### config.mk
export PLATFORM = ihp-sg13g2
export DESIGN_NAME = irq_vector_ctl_flat
export DESIGN_NICKNAME = d
export VERILOG_FILES = /design/src/rtl/irq_vector_ctl_if.sv /design/src/rtl/irq_vector_ctl.sv /design/src/flat_wrapper.sv
export SDC_FILE = /design/constraint.sdc
export NUM_CORES = 1
export LEC_CHECK = 0
export BUFFER_PORTS_ARGS = -buffer_cell sg13g2_buf_2
export CAP_MARGIN = 20
export CORE_MARGIN = 22
export CORE_UTILIZATION = 50
export DETAILED_ROUTE_END_ITERATION = 6
export GPL_ROUTABILITY_DRIVEN = 0
export PLACE_DENSITY = 0.77
export SETUP_SLACK_MARGIN = 0.05
export SYNTH_ARGS = -nofsm -noshare
export SYNTH_HDL_FRONTEND = slang
export SYNTH_SLANG_ARGS = --single-unit
export TNS_END_PERCENT = 1
### constraint.sdc
create_clock -name clk -period 1.6 [get_ports clk]
set_clock_uncertainty 0.1 [all_clocks]
set_input_delay 0.48 -clock clk [delete_from_list [all_inputs] [get_ports clk]]
set_output_delay 0.48 -clock clk [all_outputs]
set_load 0.01 [all_outputs]
### src/rtl/irq_vector_ctl_if.sv
// irq_vector_ctl_if: CPU bus view seen by the vectored interrupt controller.
// The master drives the address phase; the slave returns the DI override.
interface irq_vector_ctl_if;
  logic [15:0] AD;
  logic        WE;
  logic [7:0]  WD;
  logic        RDY;
  logic        VOE;
  logic [7:0]  VO;

  modport master (
    output AD, WE, WD, RDY,
    input  VOE, VO
  );

  modport slave (
    input  AD, WE, WD, RDY,
    output VOE, VO
  );
endinterface

### src/rtl/irq_vector_ctl.sv
// irq_vector_ctl: masked edge/level interrupt channels for the 65C02 core.
// Combines requests into IRQ and replaces the FFFE/FFFF fetch with a vector.
module irq_vector_ctl #(
  parameter int          NCH      = 8,
  parameter logic [15:0] REG_BASE = 16'hFE00,
  parameter logic [15:0] VEC_BASE = 16'hFF00
) (
  input  logic            clk,
  input  logic            RST,
  irq_vector_ctl_if.slave bus,
  input  logic [NCH-1:0]  irq_in,
  output logic            IRQ
);

  typedef enum logic {IDLE, LATCHED} state_t;

  state_t         state, state_n;
  logic [NCH-1:0] mask, edge_r, pend_e, irq_q;
  logic [NCH-1:0] pend, req, rise, w1c, ack;
  logic [2:0]     chan, act_chan;
  logic           act_valid;
  logic           rd, wr, win;
  logic           fetch_lo, fetch_hi;
  logic           rd_hit;
  logic [7:0]     rd_data, reg_data;
  logic [15:0]    vec_lo, vec_hi;

  assign rd   = bus.RDY & ~bus.WE;
  assign wr   = bus.RDY & bus.WE;
  assign win  = bus.AD[15:2] == REG_BASE[15:2];
  assign pend = (pend_e & edge_r) | (irq_in & ~edge_r);
  assign req  = pend & mask;
  assign rise = irq_in & ~irq_q & edge_r;
  assign w1c  = (wr && win && bus.AD[1:0] == 2'd2)
              ? bus.WD[NCH-1:0] : '0;

  always_comb begin
    act_valid = 1'b0;
    act_chan  = '0;
    for (int i = NCH - 1; i >= 0; i--) begin
      if (req[i]) begin
        act_valid = 1'b1;
        act_chan  = 3'(i);
      end
    end
  end

  always_comb begin
    state_n  = state;
    fetch_lo = 1'b0;
    fetch_hi = 1'b0;
    if (bus.RDY) begin
      unique case (state)
        IDLE: begin
          if (rd && bus.AD == 16'hFFFE && act_valid) begin
            fetch_lo = 1'b1;
            state_n  = LATCHED;
          end
        end
        LATCHED: begin
          state_n  = IDLE;
          fetch_hi = rd && bus.AD == 16'hFFFF;
        end
      endcase
    end
  end

  always_comb begin
    for (int i = 0; i < NCH; i++)
      ack[i] = fetch_lo && act_chan == 3'(i);
  end

  assign vec_lo = VEC_BASE + {12'h000, act_chan, 1'b0};
  assign vec_hi = VEC_BASE + {12'h000, chan, 1'b0};

  always_comb begin
    reg_data = '0;
    unique case (bus.AD[1:0])
      2'd0: reg_data = 8'(mask);
      2'd1: reg_data = 8'(edge_r);
      2'd2: reg_data = 8'(pend);
      2'd3: reg_data = {act_valid, 4'b0000, act_chan};
    endcase
  end

  always_comb begin
    rd_hit  = 1'b0;
    rd_data = '0;
    unique case (1'b1)
      fetch_lo: begin
        rd_hit  = 1'b1;
        rd_data = vec_lo[7:0];
      end
      fetch_hi: begin
        rd_hit  = 1'b1;
        rd_data = vec_hi[15:8];
      end
      (rd && win): begin
        rd_hit  = 1'b1;
        rd_data = reg_data;
      end
      default: rd_hit = 1'b0;
    endcase
  end

  always_ff @(posedge clk or posedge RST) begin
    if (RST) begin
      state <= IDLE;
      chan  <= '0;
    end else begin
      state <= state_n;
      if (fetch_lo)
        chan <= act_chan;
    end
  end

  // A new edge outranks a same-cycle clear from W1C or ack.
  always_ff @(posedge clk or posedge RST) begin
    if (RST) begin
      mask    <= '0;
      edge_r  <= '0;
      pend_e  <= '0;
      irq_q   <= '0;
      IRQ     <= 1'b0;
      bus.VOE <= 1'b0;
      bus.VO  <= '0;
    end else begin
      irq_q  <= irq_in;
      IRQ    <= |req;
      pend_e <= ((pend_e & ~(w1c | ack)) | rise) & edge_r;
      if (wr && win && bus.AD[1:0] == 2'd0)
        mask <= bus.WD[NCH-1:0];
      if (wr && win && bus.AD[1:0] == 2'd1)
        edge_r <= bus.WD[NCH-1:0];
      if (bus.RDY) begin
        bus.VOE <= rd_hit;
        bus.VO  <= rd_data;
      end
    end
  end

endmodule

### src/flat_wrapper.sv
// flat-port wrapper written by rule: the top's interface ports become plain ports
module irq_vector_ctl_flat 
#(
  parameter int          NCH      = 8,
  parameter logic [15:0] REG_BASE = 16'hFE00,
  parameter logic [15:0] VEC_BASE = 16'hFF00
)
  (clk, RST, irq_in, IRQ, bus_AD, bus_WE, bus_WD, bus_RDY, bus_VOE, bus_VO);
  irq_vector_ctl_if bus_i ();
  input  logic clk;
  input  logic RST;
  input  logic [NCH-1:0] irq_in;
  output logic IRQ;
  input wire logic [$bits(bus_i.AD)-1:0] bus_AD;
  input wire logic [$bits(bus_i.WE)-1:0] bus_WE;
  input wire logic [$bits(bus_i.WD)-1:0] bus_WD;
  input wire logic [$bits(bus_i.RDY)-1:0] bus_RDY;
  output wire logic [$bits(bus_i.VOE)-1:0] bus_VOE;
  output wire logic [$bits(bus_i.VO)-1:0] bus_VO;
  assign bus_i.AD = bus_AD;
  assign bus_i.WE = bus_WE;
  assign bus_i.WD = bus_WD;
  assign bus_i.RDY = bus_RDY;
  assign bus_VOE = bus_i.VOE;
  assign bus_VO = bus_i.VO;
  irq_vector_ctl #(.NCH(NCH), .REG_BASE(REG_BASE), .VEC_BASE(VEC_BASE)) u_core (.clk(clk), .RST(RST), .bus(bus_i), .irq_in(irq_in), .IRQ(IRQ));
endmodule
=== Yosys cells after proc, flatten, opt, wreduce, memory -nomap -nowiden ===
Cells that the tools add are included.

* Add/sub/neg operators: 2
* Equality and inequality tests: 13
* Multiplexer cells: 26
* Bitwise gates (word level): 17
* Reductions and logical operators: 20

{| class="wikitable"
|+ Operators by type and width
! cell !! count
|-
| bitwise AND 8 bit || 7
|-
| equality test 16 bit, second input constant || 2
|-
| case mux 8 bit (4 select lines) || 1
|-
| two-way mux 3 bit || 8
|-
| inverter 8 bit || 3
|-
| OR 8 bit || 3
|-
| case mux 8 bit (3 select lines) || 1
|-
| logical AND 1 bit || 16
|-
| equality test 14 bit, second input constant || 1
|-
| two-way mux 1 bit || 14
|-
| equality test 3 bit, second input constant || 4
|-
| adder 9 x 5 -> 10 bit, first input constant || 1
|-
| two-way mux 8 bit || 1
|-
| OR reduction 8 bit || 1
|-
| equality test 3 x 2 -> 1 bit, second input constant || 2
|-
| adder 1 x 4 -> 5 bit, first input constant || 1
|-
| equality test 2 bit, second input constant || 2
|-
| equality test 3 x 1 -> 1 bit, second input constant || 1
|-
| zero test 3 bit || 1
|-
| OR reduction 3 bit || 1
|-
| bitwise AND 1 bit || 2
|-
| equality test 2 x 1 -> 1 bit, second input constant || 1
|-
| zero test 2 bit || 1
|-
| inverter 1 bit || 2
|-
| case mux 1 bit (2 select lines) || 1
|}

* Register bits after elaboration: 46
* Input bits: 36
* Output and inout bits: 10

=== Logic depth before layout (Yosys ltp) ===
Gate-level depths: netlist of run 1.

* Depth after elaboration: 22
* Depth in mapped cells: 7

=== Least setup slack after synthesis of run 1 ===
No wires, ideal clock.

* Path type: input to register
* Start point: input port bus_AD[13]
* End point: register u_core.pend_e[3]
* Setup time: 0.126 ns
* Data arrival time: 1.362 ns
* Setup slack: 0.012 ns
* Cell stages on the path: 7
* Buffers on the path: 1
* Cells stage by stage: nand4_1 -> or4_1 -> nor2_2 -> and2_1 -> buf_4 -> a21o_1 -> a22oi_1

* Cells in the longest elaborated chain, start to end: 12
* Elaborated cells between the ends (all ways): 16

{| class="wikitable"
|+ Ends and longest elaborated chain
! what !! line !! source
|-
| start, declared || flat_wrapper.sv:14 || <nowiki>input wire logic [$bits(bus_i.AD)-1:0] bus_AD;</nowiki>
|-
| equality test 16 bit || irq_vector_ctl.sv:55 || <nowiki>if (rd && bus.AD == 16'hFFFE && act_valid) begin</nowiki>
|-
| logical AND 1 bit (2 in series) || irq_vector_ctl.sv:55 ||
|-
| two-way mux 1 bit || irq_vector_ctl.sv:55 ||
|-
| two-way mux 1 bit || irq_vector_ctl.sv:53 || <nowiki>unique case (state)</nowiki>
|-
| two-way mux 1 bit || irq_vector_ctl.sv:52 || <nowiki>if (bus.RDY) begin</nowiki>
|-
| logical AND 1 bit || irq_vector_ctl.sv:70 || <nowiki>ack[i] = fetch_lo && act_chan == 3'(i);</nowiki>
|-
| OR 8 bit * || irq_vector_ctl.sv:130 || <nowiki>pend_e <= ((pend_e & ~(w1c | ack)) | rise) & edge_r;</nowiki>
|-
| inverter 8 bit * || irq_vector_ctl.sv:130 ||
|-
| bitwise AND 8 bit * || irq_vector_ctl.sv:130 ||
|-
| OR 8 bit * || irq_vector_ctl.sv:130 ||
|-
| bitwise AND 8 bit * || irq_vector_ctl.sv:130 ||
|-
| end signal, assigned || irq_vector_ctl.sv:130 ||
|-
| end, declared || irq_vector_ctl.sv:18 || <nowiki>logic [NCH-1:0] mask, edge_r, pend_e, irq_q;</nowiki>
|}

Mark *: on every way between the ends. The rest lies on a longest branch, timed or not.
A chain may end at the register's enable or synchronous reset.

=== Final worst setup path of run 1 ===
* Start point: input port bus_AD[7]
* End point: register u_core.pend_e[2]

The elaborated chain is that of the path after synthesis.

==> results of run 1 <==
[worst paths after layout]
kind	startpoint	end	cells past startpoint
worst max-delay path	bus_AD[7]	u_core.pend_e[2]	9
worst min-delay path	u_core.irq_q[1]	u_core.pend_e[1]	1
worst max register to register	u_core.edge_r[2]	u_core.bus.VO[2]	6
worst min register to register	u_core.irq_q[1]	u_core.pend_e[1]	1
max in group asynchronous	RST	u_core.bus.VO[4]	3
min in group asynchronous	RST	u_core.pend_e[4]	2
[area by class of cell]
cell class	count	area, um^2	area share
multi-input cells	177	1998	0.3847
repair buffers	95	876.4	0.1688
clock inverters	5	27.22	0.005241
flip-flops and latches	43	2107	0.4057
clock buffers	9	130.6	0.02516
inverters	10	54.43	0.01048
[metrics by stage]
stage / cells / util / TNS [ns] / total power [W] / area, um^2
6_report: 339 / 0.6243 / 0 / 0.002036 / 5193
3_3_place_gp: 325 / 0.6054 / -1.430 / 0.001590 / 5035
3_5_place_dp: 325 / 0.6054 / -1.485 / 0.001593 / 5035
2_1_floorplan: 235 / - / 0 / 0.001521 / 4222
4_1_cts: 339 / 0.6243 / 0 / 0.002048 / 5193
5_1_grt: 339 / 0.6243 / 0 / 0.002094 / 5193
[worst max-delay path, stage by stage]
cell and delay, ns:
buf_2 0.06, and4_1 0.16, nand4_1 0.12, buf_2 0.11, or4_1 0.21, buf_2 0.12
nor3_1 0.09, nand2b_1 0.09, o21ai_1 0.06
[routing by layer]
metal	vias up	track usage	wire [um]
Metal5	-	0	0
Metal1	1104	-	-
Metal3	47	0.1070	4005
Metal2	957	0.1785	4508
Metal4	0	0.005538	366
[power breakdown]
| group | internal (W) | total, W | switching, W |
|---|---|---|---|
| Clock | 0.000216 | 0.000461 | 0.000245 |
| Sequential | 0.00145 | 0.00145 | 0.00000161 |
| Combinational | 0.0000607 | 0.000122 | 0.0000617 |
[sequential cells by signal (all words and copies together), names as in the netlist]
register / cells
u_core.mask: 8
u_core.IRQ: 1
u_core.irq_q: 8
u_core.pend_e: 8
u_core.bus.VOE: 1
u_core.state: 1
u_core.bus.VO: 8
u_core.edge_r: 8
[logic make-up after synthesis]
logic type             share of synthesized area
AO/OA/AOI/OAI                             0.1670
buffers and inverters                    0.02584
flip-flops                                0.5000
multiplexers                              0.1120
AND/OR/NAND/NOR                           0.1951
[cell usage in the layout, fill, tap and decap left out, drive strengths merged]
master  Yosys  routed
nand3b      9       9
a221oi      7       7
and2        9       9
a21oi      16      16
or3         1       1
a21o       14      14
or4         3       3
dfrbpq     43      43
a22oi       9       9
nand3       4       4
nor2        4       4
and3        1       1
nand2      20      20
nor2b      10      10
o21ai      20      20
mux2       26      26
buf         5     104
nor3        6       6
inv        10      15
nor4        2       2
nand2b     11      11
and4        1       1
nand4       4       4
==> results.toml, run 1 <==
[synth]
ys_types = 29
syn_inst = 235
synth-seq-cells = 43
syn_area_per_cell_um2 = 17.93
netlist_area_um2 = 4213
synth_top_area_frac = 0.5000
ys_top_cells_by_count = "dfrbpq_1, mux2_1, o21ai_1"
synthMostInstantiatedCell = "dfrbpq_1"
yosys.area.top_type = "dfrbpq_1"
synth.area.top_cells = "dfrbpq_1, mux2_1, o21ai_1"
synth-warning-count = 1
syn_nets = 271
synth-main-ff-cell = "dfrbpq_1"
yosysSeqAreaShare = 0.5000

[timing]
fmax_mhz = 684.4
fanout_violations = 0
layout_setup_ws_ns = 0.1389
hold_viol = 0
tightest_slew_ns = 0.2289
max_slew_margin = 0.9087
grt_setup_unrepaired = "no"
whs_ns = 0.1679
drv_slew = 0
setup_viol = 0
min_period_ns = 1.461
finalCritPeriodShare = 0.9132

[die]
num_tap_cells = 0
die_x_um = 135.8
start_util = 0.5065
num_rows = 24
die_height_um = 135.8
die-area_um2 = 18440
core_um2 = 8317
pin_count = 46

[route]
drt_iter0_markers = 108
routed_via_density = 6.218
firstDrtPassIters = 4
post-route-drc-count = 0
wl_um = 8880
antenna_left = 0
wl_per_cell_um = 26.19
num_vias = 2108

[layout]
diodes = 0
nets = 372
area_delta_synth_final_pct = 23.26
fillCellCount = 447
layout-drive-gt1-share = 0.2271

[grt]
grt-ovfl-total = 0
grt_max_degree = 9
grt_pass1_wl_um = 14010
antenna_found_initial = 0
first_global_vias = 2213
grt_usage = 0.07027

[setup_path]
reg2reg_slack_ns = 0.18
crit_arrival_ns = 1.48
end_kind = "flop"
worstPathRequired_ns = 1.62
startpoint_type = "input pin"
cp_max_fo = 4
worstSetupPathType = "in2reg"

[clocking]
cts_root_buffer = "buf_4"
cts_buffer_depth = 2
cts_tree = "done"
cts_buffers = 9
clk_latency_ns = 0.23
htreeDepth = 3
cts_setup_buffers = 0
cts_resized = 0
ctsHoldBuffers = 0
clock-sinks = 43
clkTransAtPathRegs_ns = 0.05

[flow_run]
max_cap_viol_count = 0

[min_path]
min_path_type = "reg2reg"

[placement]
dp_slack_ns = -0.1015
io_buffers = 45
place_hpwl_um = 7183

[power_and_ir_drop]
cellLeakagePower_nw = 221.5
power.density_nw_per_um2 = 392.1
vdd_drop_max_mv = 3.702

[status]
outcome = "finished, final reports clean"
Power figures use the tool's default switching activity.
==> inputs of run 2 (changes only) <==
Settings changed: PLACE_DENSITY 0.77 to 0.89.
==> results.toml, run 2 (synthesis gave the netlist of run 1 again) <==
[power_and_ir_drop]
power.density_nw_per_um2 = 394.2
p_clk_frac = 0.229
p_switching_w = 0.0003145
p_int_w = 0.001724
p_comb_frac = 0.058
p_total_w = 0.002039
vdd_drop_max_mv = 7.657
p_sw_frac = 0.1543
pwr-share-seq = 0.713
cellLeakagePower_nw = 222.3

[placement]
placed_area_um2 = 5008
place_hpwl_um = 7069
io_buffers = 45

[timing]
fanout_violations = 0
min_period_ns = 1.502
fmax_mhz = 665.7
finalCritPeriodShare = 0.9389
drv_slew = 0
grt_setup_unrepaired = "yes"
tightest_slew_ns = 0.2563
hold_viol = 0
max_slew_margin = 0.8978
setup_viol = 0

[clocking]
htreeDepth = 3
clk_latency_ns = 0.24
clkTransAtPathRegs_ns = 0.05
ctsHoldBuffers = 0
cts_tree = "done"
cts_buffer_depth = 2
cts_buffers = 9
cts_root_buffer = "buf_4"
clock-sinks = 43

[setup_path]
crit_arrival_ns = 1.52
max_stage_delay_ns = 0.22
cp_common_cell = "buf_2"
cp_slowest_cell = "or4_1"
cp_cell_sequence = "buf_2 > and4_1 > nand4_1 > buf_2 > or4_1 > buf_1 > nor3_1 > nand2b_1 > o21ai_1"
startpoint_type = "input pin"
worstPathRequired_ns = 1.62
end_kind = "flop"
cp_max_fo = 4
worstSetupPathType = "in2reg"

[min_path]
min_path_type = "reg2reg"

[die]
die-area_um2 = 18440
num_rows = 24
die_height_um = 135.8
core_um2 = 8317
start_util = 0.5065
num_tap_cells = 0
pin_count = 46
die_x_um = 135.8

[route]
metal2_length_um = 4420
wl_per_cell_um = 26.48
antenna_left = 0
firstDrtPassIters = 4
wl_metal4_um = 450
wl_um = 9055
drt_iter0_markers = 146
post-route-drc-count = 0
routed_via_density = 6.289
wl_metal3_um = 4184
num_vias = 2151

[layout]
final_cell_mix = "buf_2, dfrbpq_1, buf_1, mux2_1, o21ai_1"
nets = 375
diodes = 0
final_common_cell = "buf_2"
layout-drive-gt1-share = 0.2076
area_delta_synth_final_pct = 22.74
design_area_um2 = 5171

[grt]
grt_usage = 0.07134
antenna_found_initial = 0
grt-ovfl-total = 0
grt_pass1_wl_um = 14280
grt_max_degree = 9
first_global_vias = 2218

[flow_run]
max_cap_viol_count = 0

[status]
outcome = "finished, final reports clean"
-- run 2: critical path: cells and delay by family --
family	cells	cell delay, ns
AOI/OAI and AO/OA	1	0.06
and+or+nand+nor	5	0.69
buffers and inverters	3	0.30
-- run 2: final cells by class --
class                      instances  area (um^2)
clock inverter                     5        27.22
fill                             438         3146
clock buffer                       9        130.6
multi-input combinational        177         2003
sequential                        43         2107
inverter                          10        54.43
timing repair buffer              98        849.1
-- run 2: metrics by stage --
stage	setup WS (ns)	hold WS (ns)	std cells	TNS, ns	utilization
6_report	0.09777	0.1656	342	0	0.6217
5_1_grt	0.03914	0.1784	342	0	0.6217
4_1_cts	0.1190	0.1687	342	0	0.6211
3_5_place_dp	-0.1241	0.1558	328	-2.449	0.6021
3_3_place_gp	-0.1087	0.1460	328	-1.874	0.6021
2_1_floorplan	0.02558	0.1446	235	0	-
-- run 2: what timing repair did --
action / in CTS / in global routing
gates resized for setup: 0 / 1
endpoints found under the setup margin: 0 / 2
setup buffers: 0 / 0
endpoints found under the hold margin: 0 / 0
-- run 2: power by group through the flow --
stage | sequential, W | clock, W | combinational (W)
floorplan | 0.00147 | 0 | 0.0000492
global placement | 0.00147 | 0 | 0.000114
detailed placement | 0.00147 | 0 | 0.000117
CTS | 0.00145 | 0.000477 | 0.000117
global route | 0.00145 | 0.000518 | 0.000129
finish | 0.00145 | 0.000467 | 0.000118
-- run 2: worst paths after layout --
kind / startpoint / depth (start not counted) / slack, ns / end
max: bus_AD[7] / 9 / 0.1 / u_core.pend_e[2]
min: u_core.irq_q[1] / 1 / 0.17 / u_core.pend_e[1]
max reg2reg: u_core.edge_r[3] / 6 / 0.17 / u_core.bus.VO[7]
min reg2reg: u_core.irq_q[1] / 1 / 0.17 / u_core.pend_e[1]
max in group asynchronous: RST / 4 / 0.64 / u_core.bus.VO[5]
min in group asynchronous: RST / 3 / 0.60 / u_core.irq_q[4]
-- run 2: per-layer routing --
| layer | share of wire | up-vias | track usage |
|---|---|---|---|
| Metal1 | - | 1111 | - |
| Metal2 | 0.49 | 968 | 0.1785 |
| Metal3 | 0.46 | 72 | 0.1127 |
| Metal4 | 0.050 | 0 | 0.002901 |
| Metal5 | 0 | - | 0 |
==> inputs of run 3 (changes only) <==
Settings changed: CORE_UTILIZATION 50 to 35, PLACE_DENSITY 0.89 to 0.69, TNS_END_PERCENT 1 to not set.
==> results.toml, run 3 (synthesis gave the netlist of run 1 again) <==
[setup_path]
cp_cell_sequence = "buf_2 > and4_1 > nand4_1 > or4_1 > buf_4 > nor3_1 > nand2b_1 > o21ai_1"
end_kind = "flop"
worstSetupPathType = "in2reg"
crit_arrival_ns = 1.51
startpoint_type = "input pin"
cp_slowest_cell = "or4_1"
cp_max_fo = 6
max_stage_delay_ns = 0.22
worstPathRequired_ns = 1.62

[layout]
stdcell_count = 347
diodes = 0
nets = 380
seqCellArea_um2 = 2107
postLayoutCoreUtil = 0.4507
fillCellCount = 715
final_common_cell = "buf_2"
final_cell_mix = "buf_2, buf_1, dfrbpq_1, mux2_1, o21ai_1"
design_area_um2 = 5220
area_delta_synth_final_pct = 23.90
layout-drive-gt1-share = 0.2046
multi_input_comb_area_um2 = 1998

[timing]
setup_viol = 0
tns_ns = 0
fanout_violations = 0
finalCritPeriodShare = 0.9303
whs_ns = 0.1618
drv_slew = 0
hold_viol = 0
max_slew_margin = 0.8856
fmax_mhz = 671.8
grt_setup_unrepaired = "no"
min_period_ns = 1.489
tightest_slew_ns = 0.2869

[grt]
first_global_vias = 2265
metal2_usage = 0.1293
grt_usage = 0.05557
grt_max_degree = 9
antenna_found_initial = 0
grt-ovfl-total = 0
busiest_layer = "Metal2"
grt_pass1_wl_um = 14530
use_metal3 = 0.09529
use_metal4 = 0.001555

[clocking]
htreeDepth = 3
cts_tree = "done"
cts_setup_buffers = 0
cts_root_buffer = "buf_4"
cts_buffer_depth = 2
cts_buffers = 9
clkTransAtPathRegs_ns = 0.04
cts_resized = 0
ctsHoldBuffers = 0
clk_latency_ns = 0.23
clock-sinks = 43

[route]
wl_per_cell_um = 27.01
num_vias = 2121
firstDrtPassIters = 4
antenna_left = 0
wl_metal4_um = 375
wl_um = 9371
wl_metal3_um = 4565
metal2_length_um = 4430
post-route-drc-count = 0
drt_iter0_markers = 140
routed_via_density = 6.112

[status]
outcome = "finished, final reports clean"

[die]
pin_count = 46
num_rows = 28
core_um2 = 11580
die_x_um = 153.7
die-area_um2 = 23630
num_tap_cells = 0
die_height_um = 153.7
start_util = 0.3637

[placement]
place_hpwl_um = 7549
io_buffers = 45
dp.cells = 333
placed_area_um2 = 5062

[power_and_ir_drop]
power.density_nw_per_um2 = 389.6
vdd_drop_max_mv = 5.167
cellLeakagePower_nw = 421.1

[flow_run]
max_cap_viol_count = 0

[min_path]
min_path_type = "reg2reg"
[run 3: per-stage QoR]
| step | total power, W | setup WS [ns] |
|---|---|---|
| 4_1_cts | 0.002043 | 0.1183 |
| 6_report | 0.002034 | 0.1115 |
| 3_3_place_gp | 0.001592 | -0.1073 |
| 2_1_floorplan | 0.001521 | 0.02663 |
| 5_1_grt | 0.002091 | 0.06637 |
| 3_5_place_dp | 0.001593 | -0.1258 |
[run 3: cell type report]
cell class              instances  share of cell area
clock inverters                 5            0.005214
inverters                      10             0.01043
flip-flops and latches         43              0.4035
multi-input cells             177              0.3827
repair buffers                103              0.1731
clock buffers                   9             0.02503
[run 3: final timing paths]
check,startpoint,end,slack [ns],cells after the start
max,bus_AD[7],u_core.pend_e[2],0.11,8
min,u_core.irq_q[1],u_core.pend_e[1],0.16,1
max reg2reg,u_core.edge_r[2],u_core.pend_e[4],0.19,7
min reg2reg,u_core.irq_q[1],u_core.pend_e[1],0.16,1
max in group asynchronous,RST,u_core.bus.VO[1],0.64,4
min in group asynchronous,RST,u_core.edge_r[6],0.48,2
[run 3: worst max-delay path: cells and delay by family]
kind                   cells  cell delay, ns
AOI/OAI and AO/OA          1            0.06
and+or+nand+nor            5            0.80
buffers and inverters      2            0.16
[run 3: power breakdown]
part,internal (W),switching (W)
registers,0.00145,0.00000141
clock network,0.000216,0.000242
logic,0.0000583,0.0000639
total,0.00173,0.000308
[run 3: per-layer routing]
metal   vias to the layer above  part of all wire
Metal5                        -                 0
Metal4                        0             0.040
Metal3                       61              0.49
Metal2                      947              0.47
Metal1                     1113                 -
